==> src/rtl/keypad_if.sv <==
// keypad_if: keypad pins plus the debounced key outputs bundled as one port.
//   row        keypad rows, active-low, asynchronous to clk (pins -> scanner)
//   col        keypad columns, one-hot active-low drive       (scanner -> pins)
//   decode     debounced key code, 0 = no key                 (scanner -> FSM)
//   key_valid  high while decode != 0                         (scanner -> FSM)
//   key_pulse  one-cycle strobe on a new nonzero code         (scanner -> FSM)
// The scanner takes the slave modport; the board/FSM side takes master.
interface keypad_if;
  logic [3:0] row;
  logic [3:0] col;
  logic [3:0] decode;
  logic       key_valid;
  logic       key_pulse;

  modport master (output row, input col, decode, key_valid, key_pulse);
  modport slave  (input row, output col, decode, key_valid, key_pulse);
endinterface

==> src/rtl/keypad_scanner.sv <==
// keypad_scanner: scans a 4x4 active-low keypad, debounces whole frames and
// presents a stable 4-bit key code (0 = no key) to the game FSM.
//   clk    system clock, rising edge
//   rst_n  asynchronous active-low reset
//   kp     keypad_if.slave: row in, col/decode/key_valid/key_pulse out
// Each column is driven for SCAN_DIV cycles; four columns form one frame.
// A frame yields a code only when exactly one usable key is seen, and that
// code must repeat for DEBOUNCE_CNT frames before it reaches decode.
module keypad_scanner #(
  parameter int SCAN_DIV     = 4,
  parameter int DEBOUNCE_CNT = 3
) (
  input  logic     clk,
  input  logic     rst_n,
  keypad_if.slave  kp
);

  localparam int DIV_W = $clog2(SCAN_DIV);
  localparam int CNT_W = $clog2(DEBOUNCE_CNT + 1);
  localparam logic [DIV_W-1:0] DIV_LAST = DIV_W'(SCAN_DIV - 1);
  localparam logic [CNT_W-1:0] CNT_MAX  = CNT_W'(DEBOUNCE_CNT);

  logic [3:0]       row_meta_q, row_sync_q;
  logic [DIV_W-1:0] div_q, div_d;
  logic [1:0]       col_idx_q, col_idx_d;
  // Keys seen so far in the frame: 0, 1 or 2 (2 means "two or more").
  logic [1:0]       acc_hits_q, acc_hits_d;
  logic [3:0]       acc_code_q, acc_code_d;
  logic [3:0]       cand_q, cand_d;
  logic [CNT_W-1:0] cnt_q, cnt_d;
  logic [3:0]       decode_q, decode_d;
  logic             pulse_q, pulse_d;

  logic       slot_end, frame_end;
  logic [1:0] col_hits;
  logic [3:0] col_code;
  logic [2:0] hits_sum;
  logic [1:0] hits_sat;
  logic [3:0] merged_code;
  logic [3:0] frame_result;

  assign slot_end  = (div_q == DIV_LAST);
  assign frame_end = slot_end && (col_idx_q == 2'd3);

  // Keys visible in the current column; key (3,3) has no code and is skipped.
  always_comb begin
    // NOTE: every combinational output gets a default first so no path
    // leaves it unassigned, which would otherwise infer a latch.
    col_hits = 2'd0;
    col_code = 4'd0;
    for (int r = 0; r < 4; r++) begin
      if (!row_sync_q[r] && !(col_idx_q == 2'd3 && r == 3)) begin
        if (col_hits != 2'd2) col_hits = col_hits + 2'd1;
        col_code = {col_idx_q, 2'(r)} + 4'd1;
      end
    end
  end

  always_comb begin
    hits_sum     = {1'b0, acc_hits_q} + {1'b0, col_hits};
    hits_sat     = (hits_sum >= 3'd2) ? 2'd2 : hits_sum[1:0];
    merged_code  = (col_hits != 2'd0) ? col_code : acc_code_q;
    frame_result = (hits_sat == 2'd1) ? merged_code : 4'd0;
  end

  always_comb begin
    div_d      = div_q;
    col_idx_d  = col_idx_q;
    acc_hits_d = acc_hits_q;
    acc_code_d = acc_code_q;
    cand_d     = cand_q;
    cnt_d      = cnt_q;
    decode_d   = decode_q;
    pulse_d    = 1'b0;

    if (slot_end) begin
      div_d     = '0;
      col_idx_d = col_idx_q + 2'd1;
      if (frame_end) begin
        acc_hits_d = 2'd0;
        acc_code_d = 4'd0;
        if (frame_result == cand_q) begin
          if (cnt_q != CNT_MAX) cnt_d = cnt_q + 1'b1;
        end else begin
          cand_d = frame_result;
          cnt_d  = CNT_W'(1);
        end
      end else begin
        acc_hits_d = hits_sat;
        acc_code_d = merged_code;
      end
    end else begin
      div_d = div_q + 1'b1;
    end

    // Accepted candidate reaches decode one cycle after the deciding frame.
    if (cnt_q == CNT_MAX && cand_q != decode_q) begin
      decode_d = cand_q;
      pulse_d  = (cand_q != 4'd0);
    end
  end

  // NOTE: sequential state uses non-blocking assignments so every register
  // samples the pre-edge values regardless of statement order.
  always_ff @(posedge clk or negedge rst_n) begin
    if (!rst_n) begin
      row_meta_q <= 4'hF;
      row_sync_q <= 4'hF;
      div_q      <= '0;
      col_idx_q  <= 2'd0;
      acc_hits_q <= 2'd0;
      acc_code_q <= 4'd0;
      cand_q     <= 4'd0;
      cnt_q      <= '0;
      decode_q   <= 4'd0;
      pulse_q    <= 1'b0;
    end else begin
      row_meta_q <= kp.row;
      row_sync_q <= row_meta_q;
      div_q      <= div_d;
      col_idx_q  <= col_idx_d;
      acc_hits_q <= acc_hits_d;
      acc_code_q <= acc_code_d;
      cand_q     <= cand_d;
      cnt_q      <= cnt_d;
      decode_q   <= decode_d;
      pulse_q    <= pulse_d;
    end
  end

  assign kp.col       = ~(4'b0001 << col_idx_q);
  assign kp.decode    = decode_q;
  assign kp.key_valid = (decode_q != 4'd0);
  assign kp.key_pulse = pulse_q;

endmodule

==> src/flat_wrapper.sv <==
// flat-port wrapper written by rule: the top's interface ports become plain ports
module keypad_scanner_flat 
#(
  parameter int SCAN_DIV     = 4,
  parameter int DEBOUNCE_CNT = 3
)
  (clk, rst_n, kp_row, kp_col, kp_decode, kp_key_valid, kp_key_pulse);
  keypad_if kp_i ();
  input  logic clk;
  input  logic rst_n;
  input wire logic [$bits(kp_i.row)-1:0] kp_row;
  output wire logic [$bits(kp_i.col)-1:0] kp_col;
  output wire logic [$bits(kp_i.decode)-1:0] kp_decode;
  output wire logic [$bits(kp_i.key_valid)-1:0] kp_key_valid;
  output wire logic [$bits(kp_i.key_pulse)-1:0] kp_key_pulse;
  assign kp_i.row = kp_row;
  assign kp_col = kp_i.col;
  assign kp_decode = kp_i.decode;
  assign kp_key_valid = kp_i.key_valid;
  assign kp_key_pulse = kp_i.key_pulse;
  keypad_scanner #(.SCAN_DIV(SCAN_DIV), .DEBOUNCE_CNT(DEBOUNCE_CNT)) u_core (.clk(clk), .rst_n(rst_n), .kp(kp_i));
endmodule
==> config.mk <==
export PLATFORM = asap7
export DESIGN_NAME = keypad_scanner_flat
export DESIGN_NICKNAME = d
export VERILOG_FILES = /design/src/rtl/keypad_if.sv /design/src/rtl/keypad_scanner.sv /design/src/flat_wrapper.sv
export SDC_FILE = /design/constraint.sdc
export NUM_CORES = 1
export LEC_CHECK = 0
export BUFFER_PORTS_ARGS = -buffer_cell BUFx2_ASAP7_75t_R
export CORE_ASPECT_RATIO = 1.25
export CORE_MARGIN = 1.2
export CORE_UTILIZATION = 31
export CORNER = BC
export CTS_CLUSTER_DIAMETER = 10
export CTS_CLUSTER_SIZE = 16
export DETAILED_ROUTE_END_ITERATION = 10
export PLACE_DENSITY = 0.49
export SLEW_MARGIN = 10
export SYNTH_ARGS = -nofsm -noshare
export SYNTH_HDL_FRONTEND = slang
export SYNTH_SLANG_ARGS = --single-unit
==> constraint.sdc <==
# times in ps, capacitances in fF
create_clock -name clk -period 270 [get_ports clk]
set_input_delay 27 -clock clk [delete_from_list [all_inputs] [get_ports clk]]
set_output_delay 27 -clock clk [all_outputs]
set_load 10 [all_outputs]
==> results of run 1 <==
## power groups by stage
stage,clock (W),sequential (W),combinational (W)
after detailed placement,0,0.000119,0.0000697
after global routing,0.000144,0.000116,0.0000751
final,0.000137,0.000116,0.0000719
after CTS,0.000140,0.000116,0.0000723
after floorplan,0,0.000119,0.0000576
after global placement,0,0.000119,0.0000699
## cells in the final DEF (no fill, tap or decap), drive strengths merged
master     instances
XNOR2              9
TIEHI             29
AOI22              1
MAJ                1
BUF               39
NOR3               1
INV               22
AO32               1
AOI21              2
OA22               2
AND2               2
OA31               1
AND4               2
OR3                7
OR4                3
OA221              2
OA211              8
AO21               5
NOR2               9
AND3               1
OR5                2
OAI22              8
XOR2               1
NAND2             14
DFFASRHQN         29
OAI21              3
OA21              11
OR2                8
## layout make-up
type	count	area (um2)
clock buffers	8	0.904
flip-flops and latches	29	11.0
tie cells	29	1.27
inverters	22	0.962
fillers	408	47.1
repair buffers	31	2.38
multi-input cells	104	12.0
well taps	72	2.10
## logic make-up (layout without fill, tap and decap cells)
kind of cell / count (synthesis) / in the layout / share of synthesized area
buffers and inverters: 32 / 61 / 0.0831
other: 1 / 29 / 0.00174
XOR/XNOR: 10 / 10 / 0.0639
flip-flops: 29 / 29 / 0.438
adder cells (fa/ha/maj): 1 / 1 / 0.00523
AO/OA/AOI/OAI: 44 / 44 / 0.219
AND/OR/NAND/NOR: 49 / 49 / 0.189
## metrics by stage
stage / setup WS [ps] / area [um2] / hold WS [ps] / utilization
after CTS: 15.0 / 30.6 / 3.85 / 0.394
after floorplan: 0.731 / 26.3 / 1.21 / -
after global routing: 7.37 / 30.6 / 4.08 / 0.394
final: 14.8 / 30.6 / 2.18 / 0.394
after global placement: 19.8 / 29.1 / 28.1 / 0.374
after detailed placement: 18.6 / 29.1 / 28.1 / 0.374
## how the worst min path moves through the flow
stage                     startpoint  cells past startpoint                   end  slack, ps
after detailed placement   kp_row[3]                      1  u_core.row_meta_q[3]         28
after global routing           rst_n                      1   u_core.kp.key_pulse          4
final                          rst_n                      1   u_core.kp.key_pulse          2
after floorplan                rst_n                      0  u_core.row_meta_q[0]          1
after global placement     kp_row[1]                      1  u_core.row_meta_q[1]         28
after CTS                      rst_n                      1   u_core.kp.key_pulse          4
## metal layers
layer / vias up / track usage
M1: 643 / -
M2: 907 / 0.0867
M3: 44 / 0.0985
M4: 6 / 0.0175
M5: 0 / 0.0106
M6: 0 / 0
M7: - / 0
## critical path: stages, from the launching register on
cell and delay (ps):
DFFASRHQNx1 48, OR3x1 36, OR3x4 36, OA31x2 25, OR3x1 23, OA221x2 31, OAI21x1 22, OA21x2 20
## state kept, by name (all words and copies together) (netlist names)
signal               flops
u_core.row_meta_q        4
u_core.cnt_q             2
u_core.cand_q            4
u_core.div_q             2
u_core.kp.decode         4
u_core.row_sync_q        4
u_core.acc_hits_q        2
u_core.acc_code_q        4
u_core.kp.key_pulse      1
u_core.col_idx_q         2
==> flow_summary.json, run 1 <==
{
  "ys_top_cells_by_area": "DFFASRHQNx1 (44%), XNOR2x2 (5.8%), NAND2x1 (4.9%)",
  "crit_type": "register to register",
  "routed.top_layer": "M5",
  "p_comb_frac": 0.221,
  "fin_crit_ps": 255,
  "gp_congestion": 0.506,
  "cts_hold_buf": 8,
  "grt_pass1_wl_um": 737,
  "routed-via-count": 1600,
  "final_cells": 295,
  "wl_per_cell_um": 1.50,
  "cts_setup_buffers": 0,
  "die_w_um": 10.4,
  "seqPwrFrac": 0.357,
  "cts_num_sinks": 29,
  "cts_root_buffer": "BUFx2",
  "htreeDepth": 2,
  "yosys.area.top_type": "DFFASRHQNx1",
  "r2r-start": "u_core.row_sync_q[0]",
  "antenna_cells": 0,
  "rsz0062_at_grt": "false",
  "via_per_inst": 5.42,
  "grt_use_total": 0.0441,
  "gr-total-overflow": 0,
  "core_area_um2": 77.7,
  "synth_ff_type": "DFFASRHQNx1",
  "peakVddDrop_mv": 2.77,
  "endpoint": "u_core.cnt_q[1]",
  "synthTopCellsByCount": "DFFASRHQNx1 (29), INVx1 (22), NAND2x1 (14)",
  "dp_hpwl_um": 333,
  "wirelength_um": 442,
  "synthCells": 166,
  "ys_warn_count": 1,
  "dp_cells": 279,
  "end_kind": "register",
  "synth_top_area_frac": 0.438,
  "dr.first_iter.drc_count": 30,
  "timing.rr.end": "u_core.cnt_q[1]",
  "cap_viol_max_count": 0,
  "ios": 16,
  "cts_made_buffers": 5,
  "drc": 0,
  "skew_ps": 3.58,
  "synth-seq-cells": 29,
  "p_switching_w": 0.000104,
  "tns_ps": 0,
  "dieArea_um2": 130,
  "grt_max_degree": 30,
  "dr.pass1.iters": 2,
  "port_buffers": 15,
  "drive_above_1_share": 0.395,
  "p_per_area_nw_per_um2": 10600,
  "finalPower_w": 0.000325,
  "wl_m3_um": 241,
  "cp-startpoint": "u_core.row_sync_q[0]",
  "clkLatencyLatePin_ps": 37,
  "syn2layout_area_growth_pct": 21.8,
  "worstPathRequired_ps": 295,
  "rr_worst_depth": 7,
  "ys_seq_area_frac": 0.438,
  "clk_pin_slew_worst_paths_ps": 22,
  "worst_setup_path_start_kind": "register",
  "async_flop_share": 1.00,
  "max_slew.worst_pin.slew_ps": 106,
  "hold_violations": 0,
  "avgSynthCellArea_um2": 0.151,
  "synth.most_common_cell": "DFFASRHQNx1",
  "fmax_ghz": 3.92,
  "setup_viol": 0,
  "start_util": 0.323,
  "die_h_um": 12.5,
  "cts_buffer_depth": 2,
  "ant_nets": 0,
  "status": "complete, no violations",
  "hold_class": "input port to async pin",
  "cts_tree": "done",
  "nNetsFinal": 228,
  "p_clk_frac": 0.422,
  "cts_resized": 0,
  "swShare": 0.320,
  "post-route-period-util": 0.945,
  "maxSlewViolCount": 0,
  "intPower_w": 0.000221,
  "first_global_vias": 1526,
  "relSlewSlack": 0.668,
  "row_count": 36,
  "cp_max_fo": 6,
  "p_leak_nw": 15.7,
  "cp.arrival_ps": 280,
  "rrSetupSlack_ps": 15,
  "syn_area_um2": 25.1,
  "dr_wl_m4_um": 23,
  "wl_m2_um": 169,
  "yosysUniqueCellTypes": 34
}
Power figures use the tool's default switching activity.
==> run 2: changes to the inputs <==
--- a/config.mk
+++ b/config.mk
@@ -13,8 +13,9 @@
 export CTS_CLUSTER_DIAMETER = 10
 export CTS_CLUSTER_SIZE = 16
 export DETAILED_ROUTE_END_ITERATION = 10
-export PLACE_DENSITY = 0.49
-export SLEW_MARGIN = 10
+export PLACE_DENSITY_LB_ADDON = 0.12
+export RECOVER_POWER = 25
+export SLEW_MARGIN = 40
 export SYNTH_ARGS = -nofsm -noshare
 export SYNTH_HDL_FRONTEND = slang
 export SYNTH_SLANG_ARGS = --single-unit
==> run 2 against run 1 <==
Register-to-register slack lost 6 ps. Sequential cell count is the same. Global-route usage grew 0.17 points. Routed wire length grew 3.2%. Clock skew shrank 0.37 ps. Sequential power is essentially flat. Non-clock buffer count grew 1. Maximum frequency shrank 2.3%. Power grew 1.5%. Clock-buffer cell count is the same. Largest power group unchanged.
==> flow_summary.json, run 2 (synthesis results as in run 1) <==
{
  "via_per_inst": 5.50,
  "tns_ps": 0,
  "fin_crit_ps": 261,
  "drc": 0,
  "start_util": 0.323,
  "p_per_area_nw_per_um2": 10700,
  "gp_congestion": 0.517,
  "row_count": 36,
  "ios": 16,
  "relSlewSlack": 0.679,
  "fmax_ghz": 3.83,
  "worstPathRequired_ps": 294,
  "setup_viol": 0,
  "worst_setup_path_start_kind": "register",
  "max_slew.worst_pin.slew_ps": 103,
  "final_cell_mix": "DFFASRHQNx1 (29), TIEHIx1 (29), BUFx2 (28)",
  "peakVddDrop_mv": 2.32,
  "rrSetupSlack_ps": 9,
  "drive_above_1_share": 0.397,
  "end_kind": "register",
  "syn2layout_area_growth_pct": 22.4,
  "htreeDepth": 2,
  "wl_per_cell_um": 1.54,
  "cts_made_buffers": 5,
  "path_delay_family": "compound AO/OA/AOI/OAI gates",
  "post-route-period-util": 0.967,
  "crit_path_max_incr_delay_ps": 58,
  "gr-total-overflow": 0,
  "grt_use_total": 0.0458,
  "nNetsFinal": 229,
  "critPathSlowestCell": "DFFASRHQNx1",
  "cpMostUsedCell": "OR3x1",
  "dr.pass1.iters": 2,
  "dieArea_um2": 130,
  "ant_nets": 0,
  "crit_type": "register to register",
  "dr.first_iter.drc_count": 44,
  "clkLatencyLatePin_ps": 37,
  "cp_max_fo": 6,
  "dp_hpwl_um": 347,
  "rsz0062_at_grt": "false",
  "routed-via-count": 1628,
  "wirelength_um": 456,
  "cts_tree": "done",
  "first_global_vias": 1578,
  "grt_pass1_wl_um": 758,
  "hold_class": "input port to async pin",
  "die_w_um": 10.4,
  "worstPathCellList": "OR3x1 -> OR4x1 -> OA211x2 -> OR3x1 -> OA221x2 -> OAI21x1 -> OA21x2",
  "die_h_um": 12.5,
  "antenna_cells": 0,
  "cts_root_buffer": "BUFx2",
  "port_buffers": 15,
  "maxSlewViolCount": 0,
  "core_area_um2": 77.7,
  "finalPower_w": 0.000330,
  "hold_violations": 0,
  "cap_viol_max_count": 0,
  "cts_num_sinks": 29,
  "path_buf_inv": 0,
  "skew_ps": 3.20,
  "cts_buffer_depth": 2,
  "fillers": 416,
  "cp.arrival_ps": 285,
  "grt_max_degree": 30,
  "status": "complete, no violations",
  "clk_pin_slew_worst_paths_ps": 23,
  "p_leak_nw": 15.9
}
==> run 2: changes by cell type in the layout (fill, tap and decap cells not counted), sizes merged <==
cell and delta:
BUF +1
==> run 2: final timing paths <==
path	cells past startpoint	to	start
worst max register to register	7	u_core.cnt_q[1]	u_core.row_sync_q[1]
max in group asynchronous	1	u_core.row_sync_q[3]	rst_n
worst min register to register	1	u_core.row_sync_q[2]	u_core.row_meta_q[2]
worst min-delay path	1	u_core.kp.key_pulse	rst_n
worst max-delay path	7	u_core.cnt_q[1]	u_core.row_sync_q[1]
min in group clk	3	u_core.row_meta_q[3]	kp_row[3]
==> run 2: layout make-up <==
cell class                      instances  area [um2]  area share
Multi-Input combinational cell        104        12.0       0.390
Sequential cell                        29        11.0       0.358
Timing Repair Buffer                   32        2.46      0.0802
Tap cell                               72        2.10      0.0684
Tie cell                               29        1.27      0.0413
Inverter                               22       0.962      0.0313
Clock buffer                            8       0.948      0.0309
==> run 2: layer usage <==
metal	vias to the layer above	wire length, um	GRT usage
M5	0	8	0.0110
M3	45	248	0.102
M1	645	-	-
M6	0	0	0
M4	6	29	0.0175
M2	932	169	0.0915
M7	-	0	0
==> run 2: where the power goes <==
part           internal (W)  switching, W  total (W)
Combinational     0.0000295     0.0000418  0.0000714
Clock             0.0000829     0.0000589   0.000142
Sequential         0.000112    0.00000456   0.000116
==> run 2: timing repair <==
item / 4_1_cts / 5_1_grt
hold buffers: 8 / 0
gates resized for setup: 0 / 0
setup buffers: 0 / 1
setup endpoints to repair: 0 / 4
hold endpoints to repair: 4 / 0
==> run 2: per-stage QoR <==
step                      hold WS, ps  cell area [um2]   util  cells  worst slack [ps]
after global placement           28.2             29.1  0.374    279              13.2
after global routing             6.28             30.7  0.395    296              1.24
after floorplan                  1.21             26.3      -    194             0.731
after detailed placement         28.1             29.1  0.374    279              10.1
final                            5.05             30.7  0.395    296              8.78
after CTS                        6.25             30.6  0.394    295              4.93
==> run 3: changes to the inputs <==
--- a/config.mk
+++ b/config.mk
@@ -6,7 +6,9 @@
 export NUM_CORES = 1
 export LEC_CHECK = 0
 export BUFFER_PORTS_ARGS = -buffer_cell BUFx2_ASAP7_75t_R
-export CORE_ASPECT_RATIO = 1.25
+export CELL_PAD_IN_SITES_DETAIL_PLACEMENT = 0
+export CELL_PAD_IN_SITES_GLOBAL_PLACEMENT = 1
+export CORE_ASPECT_RATIO = 1.2
 export CORE_MARGIN = 1.2
 export CORE_UTILIZATION = 31
 export CORNER = BC
==> run 3 against run 2 <==
Routed wire length rose by 1.1%. Cell count fell by 1.0%. Non-clock buffer count fell by 1. Sequential power hardly changed. Via count down 0.18%. Sequential share of layout area grew 0.61 points. Setup slack better by 0.93 ps. Clock power is 35% lower. Critical path type unchanged. Power fell by 15%.
==> flow_summary.json, run 3 (synthesis results as in run 1) <==
{
  "status": "complete, no violations",
  "drive_above_1_share": 0.395,
  "cp.arrival_ps": 283,
  "max_slew.worst_pin.slew_ps": 107,
  "dr.pass1.iters": 3,
  "rrSetupSlack_ps": 10,
  "clk_pin_slew_worst_paths_ps": 21,
  "cts_setup_buffers": 0,
  "wirelength_um": 461,
  "grt_max_degree": 30,
  "end_kind": "register",
  "maxSlewViolCount": 0,
  "core_area_um2": 77.1,
  "clkLatencyLatePin_ps": 36,
  "start_util": 0.326,
  "die_w_um": 10.6,
  "use_m4": 0.0201,
  "die_h_um": 12.3,
  "layout_commonest_cell": "BUFx2",
  "p_per_area_nw_per_um2": 9300,
  "dpl_cell_area_um2": 29.0,
  "grtUsagem3": 0.102,
  "peakVddDrop_mv": 1.71,
  "cts_tree": "done",
  "endpoint": "u_core.cnt_q[1]",
  "dieArea_um2": 130,
  "cp-startpoint": "u_core.row_sync_q[0]",
  "setup_ws_ps": 9.71,
  "tns_ps": 0,
  "final_cell_mix": "BUFx2 (31), DFFASRHQNx1 (29), TIEHIx1 (29)",
  "path_buf_inv": 0,
  "ant_nets": 0,
  "drc": 0,
  "crit_type": "register to register",
  "critPathSlowestCell": "DFFASRHQNx1",
  "crit_path_max_incr_delay_ps": 52,
  "antenna_cells": 0,
  "cts_num_sinks": 29,
  "timing.rr.end": "u_core.cnt_q[1]",
  "gp_congestion": 0.513,
  "cp.depth": 7,
  "rr_worst_depth": 7,
  "dp_hpwl_um": 354,
  "skew_ps": 2.62,
  "r2r-start": "u_core.row_sync_q[0]",
  "first_global_vias": 1564,
  "post-route-period-util": 0.964,
  "grt_pass1_wl_um": 773,
  "hold_class": "input port to async pin",
  "place_ws_ps": 13.4,
  "setup_viol": 0,
  "cts_made_buffers": 5,
  "rsz0062_at_grt": "false",
  "fin_area_um2": 30.2,
  "worstPathCellList": "OR3x1 -> OR4x1 -> OA211x2 -> OR3x1 -> OA221x2 -> OAI21x1 -> OA21x2",
  "nNetsFinal": 228,
  "port_buffers": 15,
  "routed-via-count": 1625,
  "cts_buffer_depth": 2,
  "fin_crit_ps": 260,
  "cap_viol_max_count": 0,
  "relSlewSlack": 0.667,
  "dr.first_iter.drc_count": 33,
  "hold_violations": 0,
  "grt_use_total": 0.0468,
  "via_per_inst": 5.55,
  "row_count": 35,
  "wl_per_cell_um": 1.57,
  "ios": 16,
  "utilization": 0.392,
  "gr-total-overflow": 0,
  "cts_root_buffer": "BUFx2",
  "fmax_ghz": 3.84,
  "cpMostUsedCell": "OR3x1",
  "syn2layout_area_growth_pct": 20.3,
  "busiest_layer": "M3",
  "htreeDepth": 2,
  "worstPathRequired_ps": 293,
  "cp_max_fo": 6,
  "grt_util_m2": 0.0913,
  "worst_setup_path_start_kind": "register",
  "p_leak_nw": 15.3,
  "path_delay_family": "compound AO/OA/AOI/OAI gates",
  "finalHoldWorstSlack_ps": 4.97
}
## run 3: cell type report
class / count / area (um2)
clock buffer: 8 / 0.583
fill: 409 / 46.9
inverter: 22 / 0.962
multi-input combinational: 104 / 12.0
sequential: 29 / 11.0
tap: 70 / 2.04
tie: 29 / 1.27
timing repair buffer: 31 / 2.38
## run 3: worst min-delay path by stage
stage | depth (start not counted) | slack [ps] | start | end
after global routing | 1 | 6 | rst_n | u_core.kp.key_pulse
after floorplan | 0 | 1 | rst_n | u_core.row_meta_q[0]
final | 1 | 5 | rst_n | u_core.kp.key_pulse
after global placement | 1 | 28 | kp_row[2] | u_core.row_meta_q[2]
after CTS | 1 | 6 | rst_n | u_core.kp.key_pulse
after detailed placement | 1 | 28 | kp_row[2] | u_core.row_meta_q[2]
## run 3: metal layers
| metal | share of wire | routed length (um) |
|---|---|---|
| M7 | 0 | 0 |
| M5 | 0.015 | 7 |
| M3 | 0.55 | 252 |
| M2 | 0.37 | 169 |
| M4 | 0.067 | 31 |
| M6 | 0 | 0 |
## run 3: timing repair
action	4_1_cts	5_1_grt
hold buffers	8	0
gates resized for setup	0	0
endpoints found under the hold margin	4	0
## run 3: report_power, final
| group | internal, W | switching (W) |
|---|---|---|
| registers | 0.000112 | 0.00000428 |
| clock network | 0.0000389 | 0.0000539 |
| logic | 0.0000295 | 0.0000420 |
| total | 0.000180 | 0.000100 |
## run 3: worst register-to-register path: stages (launching register included)
cell and delay, ps:
DFFASRHQNx1 52, OR3x1 36, OR4x1 29, OA211x2 34
OR3x1 24, OA221x2 31, OAI21x1 22, OA21x2 20
## run 3: metrics by stage
stage	total power, W	instances
2_1_floorplan	0.000177	194
3_3_place_gp	0.000189	277
3_5_place_dp	0.000189	277
4_1_cts	0.000284	293
5_1_grt	0.000292	293
6_report	0.000281	293
